[config.mk]
export PLATFORM = asap7
export DESIGN_NAME = gray_counter
export DESIGN_NICKNAME = d
export VERILOG_FILES = /design/src/rtl/gray_pkg.sv /design/src/rtl/gray_counter_encode.sv /design/src/rtl/gray_counter.sv
export SDC_FILE = /design/constraint.sdc
export NUM_CORES = 1
export LEC_CHECK = 0
export ABC_CLOCK_PERIOD_IN_PS = 216
export BUFFER_PORTS_ARGS = -buffer_cell BUFx2_ASAP7_75t_R
export CORE_UTILIZATION = 40
export CORNER = TC
export CTS_BUF_LIST = BUFx2_ASAP7_75t_R
export CTS_CLUSTER_DIAMETER = 30
export DETAILED_ROUTE_END_ITERATION = 12
export GPL_ROUTABILITY_DRIVEN = 0
export PLACE_DENSITY = 0.74
export SLEW_MARGIN = 25
export SYNTH_ARGS = -nofsm -noshare
export SYNTH_HDL_FRONTEND = slang
export SYNTH_SLANG_ARGS = --single-unit
[constraint.sdc]
# times in ps, capacitances in fF
create_clock -name clk -period 216 [get_ports clk]
set_input_delay 54 -clock clk [delete_from_list [all_inputs] [get_ports clk]]
set_output_delay 54 -clock clk [all_outputs]
set_load 0.5 [all_outputs]
[src/rtl/gray_pkg.sv]
// gray_pkg: shared Gray-code helpers and defaults for the counter and its consumers
//   GRAY_WIDTH_DEF : default counter width
//   GRAY_WIDTH_MAX : widest supported counter; helpers operate at this width
//   bin2gray()     : binary to Gray, zero-extend narrower values before calling
//   gray2bin()     : Gray to binary, for downstream decoders and scoreboards
package gray_pkg;
  localparam int GRAY_WIDTH_DEF = 4;
  localparam int GRAY_WIDTH_MAX = 16;
  function automatic logic [GRAY_WIDTH_MAX-1:0] bin2gray(input logic [GRAY_WIDTH_MAX-1:0] b);
    return b ^ (b >> 1);
  endfunction
  // Zero-extended inputs decode correctly because the leading zeros leave the prefix XOR untouched.
  function automatic logic [GRAY_WIDTH_MAX-1:0] gray2bin(input logic [GRAY_WIDTH_MAX-1:0] g);
    logic [GRAY_WIDTH_MAX-1:0] b;
    b[GRAY_WIDTH_MAX-1] = g[GRAY_WIDTH_MAX-1];
    for (int i = GRAY_WIDTH_MAX - 2; i >= 0; i--) b[i] = b[i+1] ^ g[i];
    return b;
  endfunction
endpackage

[src/rtl/gray_counter_encode.sv]
// gray_encode: combinational WIDTH-wide binary to Gray conversion
//   bin_i  : binary value
//   gray_o : Gray code of bin_i
module gray_encode
  import gray_pkg::*;
#(
  parameter int WIDTH = GRAY_WIDTH_DEF
) (
  input  logic [WIDTH-1:0] bin_i,
  output logic [WIDTH-1:0] gray_o
);
  assign gray_o = WIDTH'(bin2gray(GRAY_WIDTH_MAX'(bin_i)));
endmodule

[src/rtl/gray_counter.sv]
// gray_counter: binary counter with a registered Gray copy and a roll-over pulse
//   clk, rst_n : clock, asynchronous active-low reset
//   en         : advance one step per cycle
//   up         : direction (1 = up), honoured only with GRAY_COUNTER_DOWN_EN defined
//   load       : synchronous load of load_bin, takes priority over en
//   load_bin   : value loaded when load is high
//   bin, gray  : registered binary count and its Gray code, always in step
//   wrap       : one-cycle pulse after a counting roll-over (never after a load)
// Define GRAY_COUNTER_DOWN_EN to enable down-counting.
module gray_counter
  import gray_pkg::*;
#(
  parameter int WIDTH = GRAY_WIDTH_DEF
) (
  input  logic             clk,
  input  logic             rst_n,
  input  logic             en,
  input  logic             up,
  input  logic             load,
  input  logic [WIDTH-1:0] load_bin,
  output logic [WIDTH-1:0] bin,
  output logic [WIDTH-1:0] gray,
  output logic             wrap
);
  logic [WIDTH-1:0] bin_q, bin_d, gray_q, gray_d, step_d;
  logic             wrap_q, wrap_d, roll;
`ifdef GRAY_COUNTER_DOWN_EN
  always_comb begin
    step_d = up ? bin_q + 1'b1 : bin_q - 1'b1;
    roll   = en & (up ? &bin_q : ~|bin_q);
  end
`else
  logic unused_up;
  assign unused_up = up;
  always_comb begin
    step_d = bin_q + 1'b1;
    roll   = en & (&bin_q);
  end
`endif
  always_comb begin
    bin_d  = load ? load_bin : en ? step_d : bin_q;
    wrap_d = ~load & roll;
  end
  // Gray is derived from the next binary value so both registers update on the same edge.
  gray_encode #(.WIDTH(WIDTH)) u_enc (.bin_i(bin_d), .gray_o(gray_d));
  always_ff @(posedge clk or negedge rst_n)
    if (!rst_n) begin
      bin_q  <= '0;
      gray_q <= '0;
      wrap_q <= 1'b0;
    end else begin
      bin_q  <= bin_d;
      gray_q <= gray_d;
      wrap_q <= wrap_d;
    end
  assign bin  = bin_q;
  assign gray = gray_q;
  assign wrap = wrap_q;
endmodule

==> results.toml, run 1 <==
[die]
io-pin-count = 18
dieWidth_microns = 6.15
initial_utilization = 0.415
rows = 15
dieArea_sq_um = 37.8
die_h_microns = 6.15
core_area_sq_um = 16.6

[clock_tree]
cts_htree_levels = 1
cts_buffers = 3
hold_buffers = 0
path_clk_slew_ps = 14
cts_root_buf = "BUFx2"
cts_sinks = 8
cts_buffer_depth = 2
worstSkewPairLatency_ps = 37
cts_tree = "done"

[place]
dp_slack_ps = 8.18
dp_cells = 102
io_buffers = 16
hpwl_microns = 98.2

[setup_path]
critPathRequiredTime_ps = 162
cp_top_family = "flip-flops"
path_buf_inv = 3
critPathMaxFanout = 5
crit_arrival_ps = 157
criticalPathCategory = "flop to primary output"
cp-start-kind = "flop"
cpMaxStageDelayCell = "DFFASRHQNx1"
cp_cell_sequence = "BUFx3 > INVx1 > BUFx2"
end_kind = "primary output"
cpPeakStageDelay_ps = 63

[synthesis]
synth.yosys.seq_area_share = 0.440
syn_inst = 50
yosysWarnings = 1
synth.distinct_cells = 20
postSynthAreaPerCell_sq_um = 0.138
ys_ff_latch = 8
synth_area_sq_um = 6.90

[finish]
num-fill-cells = 108
drive_gt1_frac = 0.474
nets = 89
stdcell_count = 108
n_antenna_cell = 0
syn_to_final_growth_pct = 40.2
layout_commonest_cell = "BUFx2"
layout_common_cells = "BUFx2, INVx1, DFFASRHQNx1, TIEHIx1, AO21x1"

[routing]
wl_microns = 112
wl_m2_microns = 39
wl_per_cell_microns = 1.04
route.m4.wl_microns = 7
drt_iter0_drc = 5
vias_per_cell = 4.61
via_count = 498
drc = 0
dr.pass1.iters = 2
m3RoutedLength_microns = 55
ant_nets = 0

[power]
peakVddDrop_mv = 2.96
cellPowerDensity_nw_per_um2 = 11600
p_leak_nw = 5.90

[timing]
fin_skew_ps = 1.77
fin_ws_ps = 5.44
min_period_ps = 211
relSlewSlack = 0.838
clock.fmax_mhz = 4750
slew_viol_final = 0
setup_violations = 0
period_share = 0.975
timing.final.hold_violations = 0
worst_pin_slew_ps = 51.7

[flow_run]
drv_cap = 0

[global_routing]
grt_pass1_vias = 457
grt_max_degree = 10
grt-ovfl-total = 0
grt_pass1_wl_microns = 183
grtUsageTotal = 0.0422

[outcome]
status = "finished clean"

[min_path]
hp-class = "input pin to asynchronous set/reset pin"
[per-layer routing]
metal | up-vias | share of wire | GRT usage
M1 | 206 | - | -
M5 | 0 | 0.089 | 0.0400
M2 | 259 | 0.35 | 0.0768
M6 | 0 | 0 | 0
M4 | 13 | 0.063 | 0.0142
M3 | 20 | 0.49 | 0.0794
M7 | - | 0 | 0
[synth_stat cells, drive strengths merged]
master     instances  area (sq um)
BUF                2         0.160
XNOR2              3         0.481
NAND2              2         0.175
DFFASRHQN          8          3.03
AOI21              1         0.117
INV               11         0.496
OA31               1         0.219
OR3                2         0.175
AND2               3         0.262
AND3               3         0.262
XOR2               2         0.321
OA21               2         0.204
AO21               5         0.437
NAND3              1         0.160
OA211              1         0.117
AO22               1         0.131
OR4                1         0.102
TIEHI              1        0.0437
[cell families (layout without fill, tap and decap cells)]
family | after synthesis | count (layout) | synth area share
other cells | 1 | 8 | 0.00634
simple gates | 12 | 12 | 0.165
flops | 8 | 8 | 0.440
compound gates | 11 | 11 | 0.178
buf+inv | 13 | 34 | 0.0951
xor+xnor | 5 | 5 | 0.116
[registers in the layout, summed over array words and instances (netlist names)]
register and flops:
bin 4, gray 3, wrap 1
[cell type report]
class | instances | area (sq um) | area share
multi-input cells | 28 | 3.16 | 0.327
clock buffers | 3 | 0.219 | 0.0226
repair buffers | 20 | 1.52 | 0.157
well taps | 30 | 0.875 | 0.0905
inverters | 11 | 0.510 | 0.0528
flip-flops and latches | 8 | 3.03 | 0.314
tie cells | 8 | 0.350 | 0.0362
[metrics by stage]
stage / hold WS [ps] / setup TNS, ps / utilization / total power, mW / cell area, sq um
5_1_grt: 10.1 / -1.54 / 0.582 / 0.118 / 9.67
6_report: 12.4 / 0 / 0.582 / 0.112 / 9.67
3_5_place_dp: 53.6 / 0 / 0.552 / 0.0828 / 9.17
3_3_place_gp: 53.5 / 0 / 0.552 / 0.0822 / 9.17
2_1_floorplan: 32.8 / 0 / - / 0.0706 / 7.20
4_1_cts: 12.8 / 0 / 0.565 / 0.110 / 9.39
[final timing paths]
path	slack, ps	startpoint	to	cells past startpoint
worst max-delay path	5	bin[2]	bin[2]	3
worst min-delay path	12	rst_n	bin[3]	1
worst max register to register	8	bin[2]	bin[3]	4
worst min register to register	83	bin[3]	wrap	2
max in group asynchronous	190	rst_n	gray[1]	1
min in group clk	43	load_bin[1]	bin[1]	2
[power by group]
group	switching, mW	internal (mW)	leakage (nW)	total (mW)
sequential	0.00351	0.0412	1.39	0.0447
combinational	0.0163	0.0238	4.31	0.0401
clock	0.0132	0.0141	0.205	0.0274
[repair_timing]
action	CTS	global route
setup buffers	0	3
setup endpoints to repair	0	4
resized for setup	0	1
Note: power is estimated with default switching activity, not from simulation.
==> run 2: changes to the inputs <==
--- a/config.mk
+++ b/config.mk
@@ -14,6 +14,7 @@
 export DETAILED_ROUTE_END_ITERATION = 12
 export GPL_ROUTABILITY_DRIVEN = 0
 export PLACE_DENSITY = 0.74
+export SETUP_SLACK_MARGIN = 20.0
 export SLEW_MARGIN = 25
 export SYNTH_ARGS = -nofsm -noshare
 export SYNTH_HDL_FRONTEND = slang
==> run 2 against run 1 <==
Compared with the run above: first-iteration DRC count decreased by 20%; core utilization is 3.0 points higher; maximum frequency increased by 4.6%; global-route usage is 0.49 points higher; via count grew 2.0%; sequential power fell by 0.9%; cell area grew 5.1%; die area unchanged; routed wire length increased by 8.0%; clock power shrank 2%; sequential share of layout area is 1.5 points lower; combinational power rose by 15%.
==> results.toml, run 2 (synthesis gave the netlist of run 1 again) <==
[clock_tree]
cts_htree_levels = 1
cts_buffer_depth = 2
cts_root_buf = "BUFx2"
cts_sinks = 8
worstSkewPairLatency_ps = 36
path_clk_slew_ps = 14
cts_buffers = 3
cts_tree = "done"

[global_routing]
grt_pass1_wl_microns = 212
grt-ovfl-total = 0
grt_max_degree = 10
grtUsageTotal = 0.0472
grt_pass1_vias = 530

[finish]
final_cell_area_sq_um = 10.2
nets = 94
drive_gt1_frac = 0.518
n_antenna_cell = 0
syn_to_final_growth_pct = 47.4
largest_reg_flops = 4
layout_common_cells = "BUFx2, BUFx3, INVx1, DFFASRHQNx1, TIEHIx1"
layout_commonest_cell = "BUFx2"

[die]
rows = 15
dieWidth_microns = 6.15
initial_utilization = 0.415
core_area_sq_um = 16.6
die_h_microns = 6.15
io-pin-count = 18
dieArea_sq_um = 37.8

[place]
dp_slack_ps = 12.1
hpwl_microns = 100
io_buffers = 16
post_dp_cell_area_sq_um = 9.26

[setup_path]
end_kind = "primary output"
reg2reg_depth = 3
rr_endpoint = "bin[3]"
crit_arrival_ps = 147
reg2reg_slack_ps = 16
critPathMaxFanout = 4
critPathRequiredTime_ps = 162
cpPeakStageDelay_ps = 70
criticalPathCategory = "flop to primary output"
rr_startpoint = "bin[1]"
cp-start-kind = "flop"
cpMaxStageDelayCell = "DFFASRHQNx1"
cp_cell_sequence = "INVx1 > BUFx3"

[power]
peakVddDrop_mv = 3.04
clkPwrFrac = 0.229
cellPowerDensity_nw_per_um2 = 11500
p_leak_nw = 6.55
p_seq_frac = 0.378
p_int_uw = 83.3
switching_share = 0.289
p_switching_uw = 33.9
comb_power_share = 0.392

[routing]
ant_nets = 0
wl_per_cell_microns = 1.07
vias_per_cell = 4.50
dr.pass1.iters = 2
via_count = 508
drt_iter0_drc = 4
wl_microns = 121
drc = 0

[flow_run]
drv_cap = 0

[min_path]
hp-class = "input pin to asynchronous set/reset pin"

[timing]
relSlewSlack = 0.834
fin_ws_ps = 14.7
period_share = 0.932
setup_tns_ps = 0
timing.final.hold_violations = 0
worst_pin_slew_ps = 53.1
clock.fmax_mhz = 4970
setup_violations = 0
fin_skew_ps = 1.78
min_period_ps = 201
slew_viol_final = 0
rsz0062_at_grt = "true"

[outcome]
status = "finished clean"
==> run 2: stage by stage <==
stage               instances  total power [mW]  utilization  hold WS (ps)
global route              113             0.122        0.611          11.8
finish                    113             0.117        0.611          13.3
floorplan                  57            0.0706            -          32.8
detailed placement        103            0.0834        0.557          53.6
CTS                       113             0.118        0.611          13.0
global placement          103            0.0827        0.557          53.4
==> run 2: power by group through the flow <==
stage	Sequential, mW	Combinational [mW]	Clock [mW]
global route	0.0447	0.0481	0.0294
detailed placement	0.0457	0.0377	0
finish	0.0443	0.0460	0.0269
global placement	0.0455	0.0372	0
CTS	0.0444	0.0462	0.0272
floorplan	0.0459	0.0248	0
==> run 2: layout make-up <==
cell class / count / area (sq um)
clock buffer: 3 / 0.219
fill: 109 / 6.46
inverter: 11 / 0.525
multi-input combinational: 28 / 3.16
sequential: 8 / 3.03
tap: 30 / 0.875
tie: 8 / 0.350
timing repair buffer: 25 / 2.00
==> run 2: worst max-delay path by stage <==
stage                 from  endpoint  depth (start not counted)
floorplan           bin[2]    bin[3]                          3
global placement        en    bin[3]                          5
detailed placement      en    bin[3]                          5
CTS                 bin[1]    bin[1]                          2
global route        bin[1]    bin[1]                          2
finish              bin[1]    bin[1]                          2
==> run 2: critical path: cells and delay by family (launching register included) <==
kind,cells,cell delay (ps)
DFF,1,70
buffers and inverters,2,40
==> run 2: per-layer routing <==
layer	global-route usage	share of wire	wire length, microns
M2	0.0887	0.32	39
M3	0.0892	0.50	60
M4	0.0154	0.083	10
M5	0.0413	0.083	10
M6	0	0	0
M7	0	0	0
==> run 2: repair_timing <==
action,4_1_cts,5_1_grt
setup buffers,7,0
gates resized for setup,5,0
pin swaps,1,2
hold buffers,0,0
setup endpoints to repair,6,6
==> run 3: changes to the inputs <==
--- a/config.mk
+++ b/config.mk
@@ -7,6 +7,7 @@
 export LEC_CHECK = 0
 export ABC_CLOCK_PERIOD_IN_PS = 216
 export BUFFER_PORTS_ARGS = -buffer_cell BUFx2_ASAP7_75t_R
+export CORE_MARGIN = 1.2
 export CORE_UTILIZATION = 40
 export CORNER = TC
 export CTS_BUF_LIST = BUFx2_ASAP7_75t_R
@@ -15,6 +16,7 @@
 export GPL_ROUTABILITY_DRIVEN = 0
 export PLACE_DENSITY = 0.74
 export SETUP_SLACK_MARGIN = 20.0
+export SKIP_LAST_GASP = 1
 export SLEW_MARGIN = 25
 export SYNTH_ARGS = -nofsm -noshare
 export SYNTH_HDL_FRONTEND = slang
==> constraint.sdc (replaced) <==
# times in ps, capacitances in fF
create_clock -name clk -period 216 [get_ports clk]
set_input_delay 32.4 -clock clk [delete_from_list [all_inputs] [get_ports clk]]
set_output_delay 32.4 -clock clk [all_outputs]
set_load 0.5 [all_outputs]
==> run 3 against run 2 <==
Compared with the run above: final cell count fell by 5.3%; sequential power fell by 1%; flip-flop and latch count did not move.
==> results.toml, run 3 (synthesis gave the netlist of run 1 again) <==
[setup_path]
criticalPathCategory = "flop to primary output"
critPathMaxFanout = 3
critPathRequiredTime_ps = 184
reg2reg_slack_ps = 23
crit_arrival_ps = 161
cp-start-kind = "flop"
reg2reg_depth = 4
rr_endpoint = "gray[2]"
rr_startpoint = "bin[0]"
crit_start = "bin[0]"
end_kind = "primary output"

[power]
p_leak_nw = 5.97
peakVddDrop_mv = 2.54
cellPowerDensity_nw_per_um2 = 11800

[flow_run]
drv_cap = 0

[die]
io-pin-count = 18
dieWidth_microns = 6.55
initial_utilization = 0.445
core_area_sq_um = 15.5
die_h_microns = 6.55
dieArea_sq_um = 42.9
rows = 14

[timing]
clock.fmax_mhz = 5180
fin_skew_ps = 2.09
setup_tns_ps = 0
min_period_ps = 193
relSlewSlack = 0.834
timing.final.hold_violations = 0
setup_violations = 0
slew_viol_final = 0
period_share = 0.895
worst_pin_slew_ps = 53.0
rsz0062_at_grt = "true"

[routing]
wl_microns = 121
wl_m2_microns = 37
dr.pass1.iters = 2
vias_per_cell = 4.59
wl_per_cell_microns = 1.13
drt_iter0_drc = 12
m3RoutedLength_microns = 60
via_count = 491
route.m4.wl_microns = 11
drc = 0
ant_nets = 0

[clock_tree]
cts_buffer_depth = 2
cts_htree_levels = 1
path_clk_slew_ps = 15
cts_sinks = 8
cts_buffers = 3
cts_tree = "done"
cts_root_buf = "BUFx2"
worstSkewPairLatency_ps = 37

[finish]
n_antenna_cell = 0
layout_commonest_cell = "BUFx2"
final_util = 0.624
layout_common_cells = "BUFx2, INVx1, DFFASRHQNx1, TIEHIx1, AO21x1"
drive_gt1_frac = 0.481
num-fill-cells = 93
nets = 90
syn_to_final_growth_pct = 40.4
largest_reg_flops = 4

[global_routing]
grt-ovfl-total = 0
grt_pass1_vias = 501
grt_max_degree = 10
grtUsageTotal = 0.0380
grt_pass1_wl_microns = 196

[place]
io_buffers = 16
hpwl_microns = 102

[outcome]
status = "finished clean"

[min_path]
hp-class = "input pin to asynchronous set/reset pin"
-- run 3: worst max-delay path, stage by stage, from the launching register on --
cell and delay (ps):
DFFASRHQNx1 62, BUFx3 26, INVx1 15, BUFx2 21
-- run 3: layout make-up --
cell class                      instances  area (sq um)  share of cell area
Clock buffer                            3         0.219              0.0226
Multi-Input combinational cell         28          3.16               0.327
Inverter                               11         0.510              0.0527
Tap cell                               28         0.816              0.0843
Sequential cell                         8          3.03               0.313
Timing Repair Buffer                   21          1.59               0.164
Tie cell                                8         0.350              0.0361
-- run 3: worst max-delay path by stage --
stage | to | slack [ps] | cells past startpoint
finish | bin[0] | 23 | 3
global route | bin[0] | 18 | 3
CTS | bin[3] | 19 | 3
detailed placement | bin[3] | 16 | 3
global placement | bin[3] | 18 | 3
floorplan | bin[3] | 14 | 3
-- run 3: stage by stage --
| step | cell area [sq um] | hold slack [ps] | setup WS, ps | total power [mW] | cells |
|---|---|---|---|---|---|
| 6_report | 9.68 | 5.64 | 22.8 | 0.114 | 107 |
| 5_1_grt | 9.68 | 5.41 | 17.9 | 0.118 | 107 |
| 4_1_cts | 9.49 | 6.43 | 19.0 | 0.112 | 105 |
| 3_5_place_dp | 9.11 | 32.1 | 15.9 | 0.0830 | 100 |
| 3_3_place_gp | 9.11 | 32.1 | 18.1 | 0.0824 | 100 |
| 2_1_floorplan | 7.20 | 11.2 | 13.7 | 0.0706 | 57 |
-- run 3: power by group --
group	internal (mW)	switching, mW
registers	0.0412	0.00258
logic	0.0241	0.0175
clock network	0.0142	0.0142
total	0.0795	0.0343
-- run 3: metal layers --
layer  vias to the layer above  global-route usage  part of all wire
M7                           -                   0                 0
M2                         242              0.0677              0.31
M3                          29              0.0709              0.50
M6                           0                   0                 0
M4                          12              0.0168             0.091
M5                           0              0.0335             0.091
M1                         208                   -                 -
-- run 3: repair_timing --
| action | 4_1_cts | 5_1_grt |
|---|---|---|
| resized for setup | 0 | 1 |
| pin swaps | 1 | 3 |
| endpoints found under the hold margin | 8 | 0 |
| setup buffers | 1 | 2 |
| hold buffers | 1 | 0 |
| cloned | 0 | 0 |
| endpoints found under the setup margin | 1 | 3 |
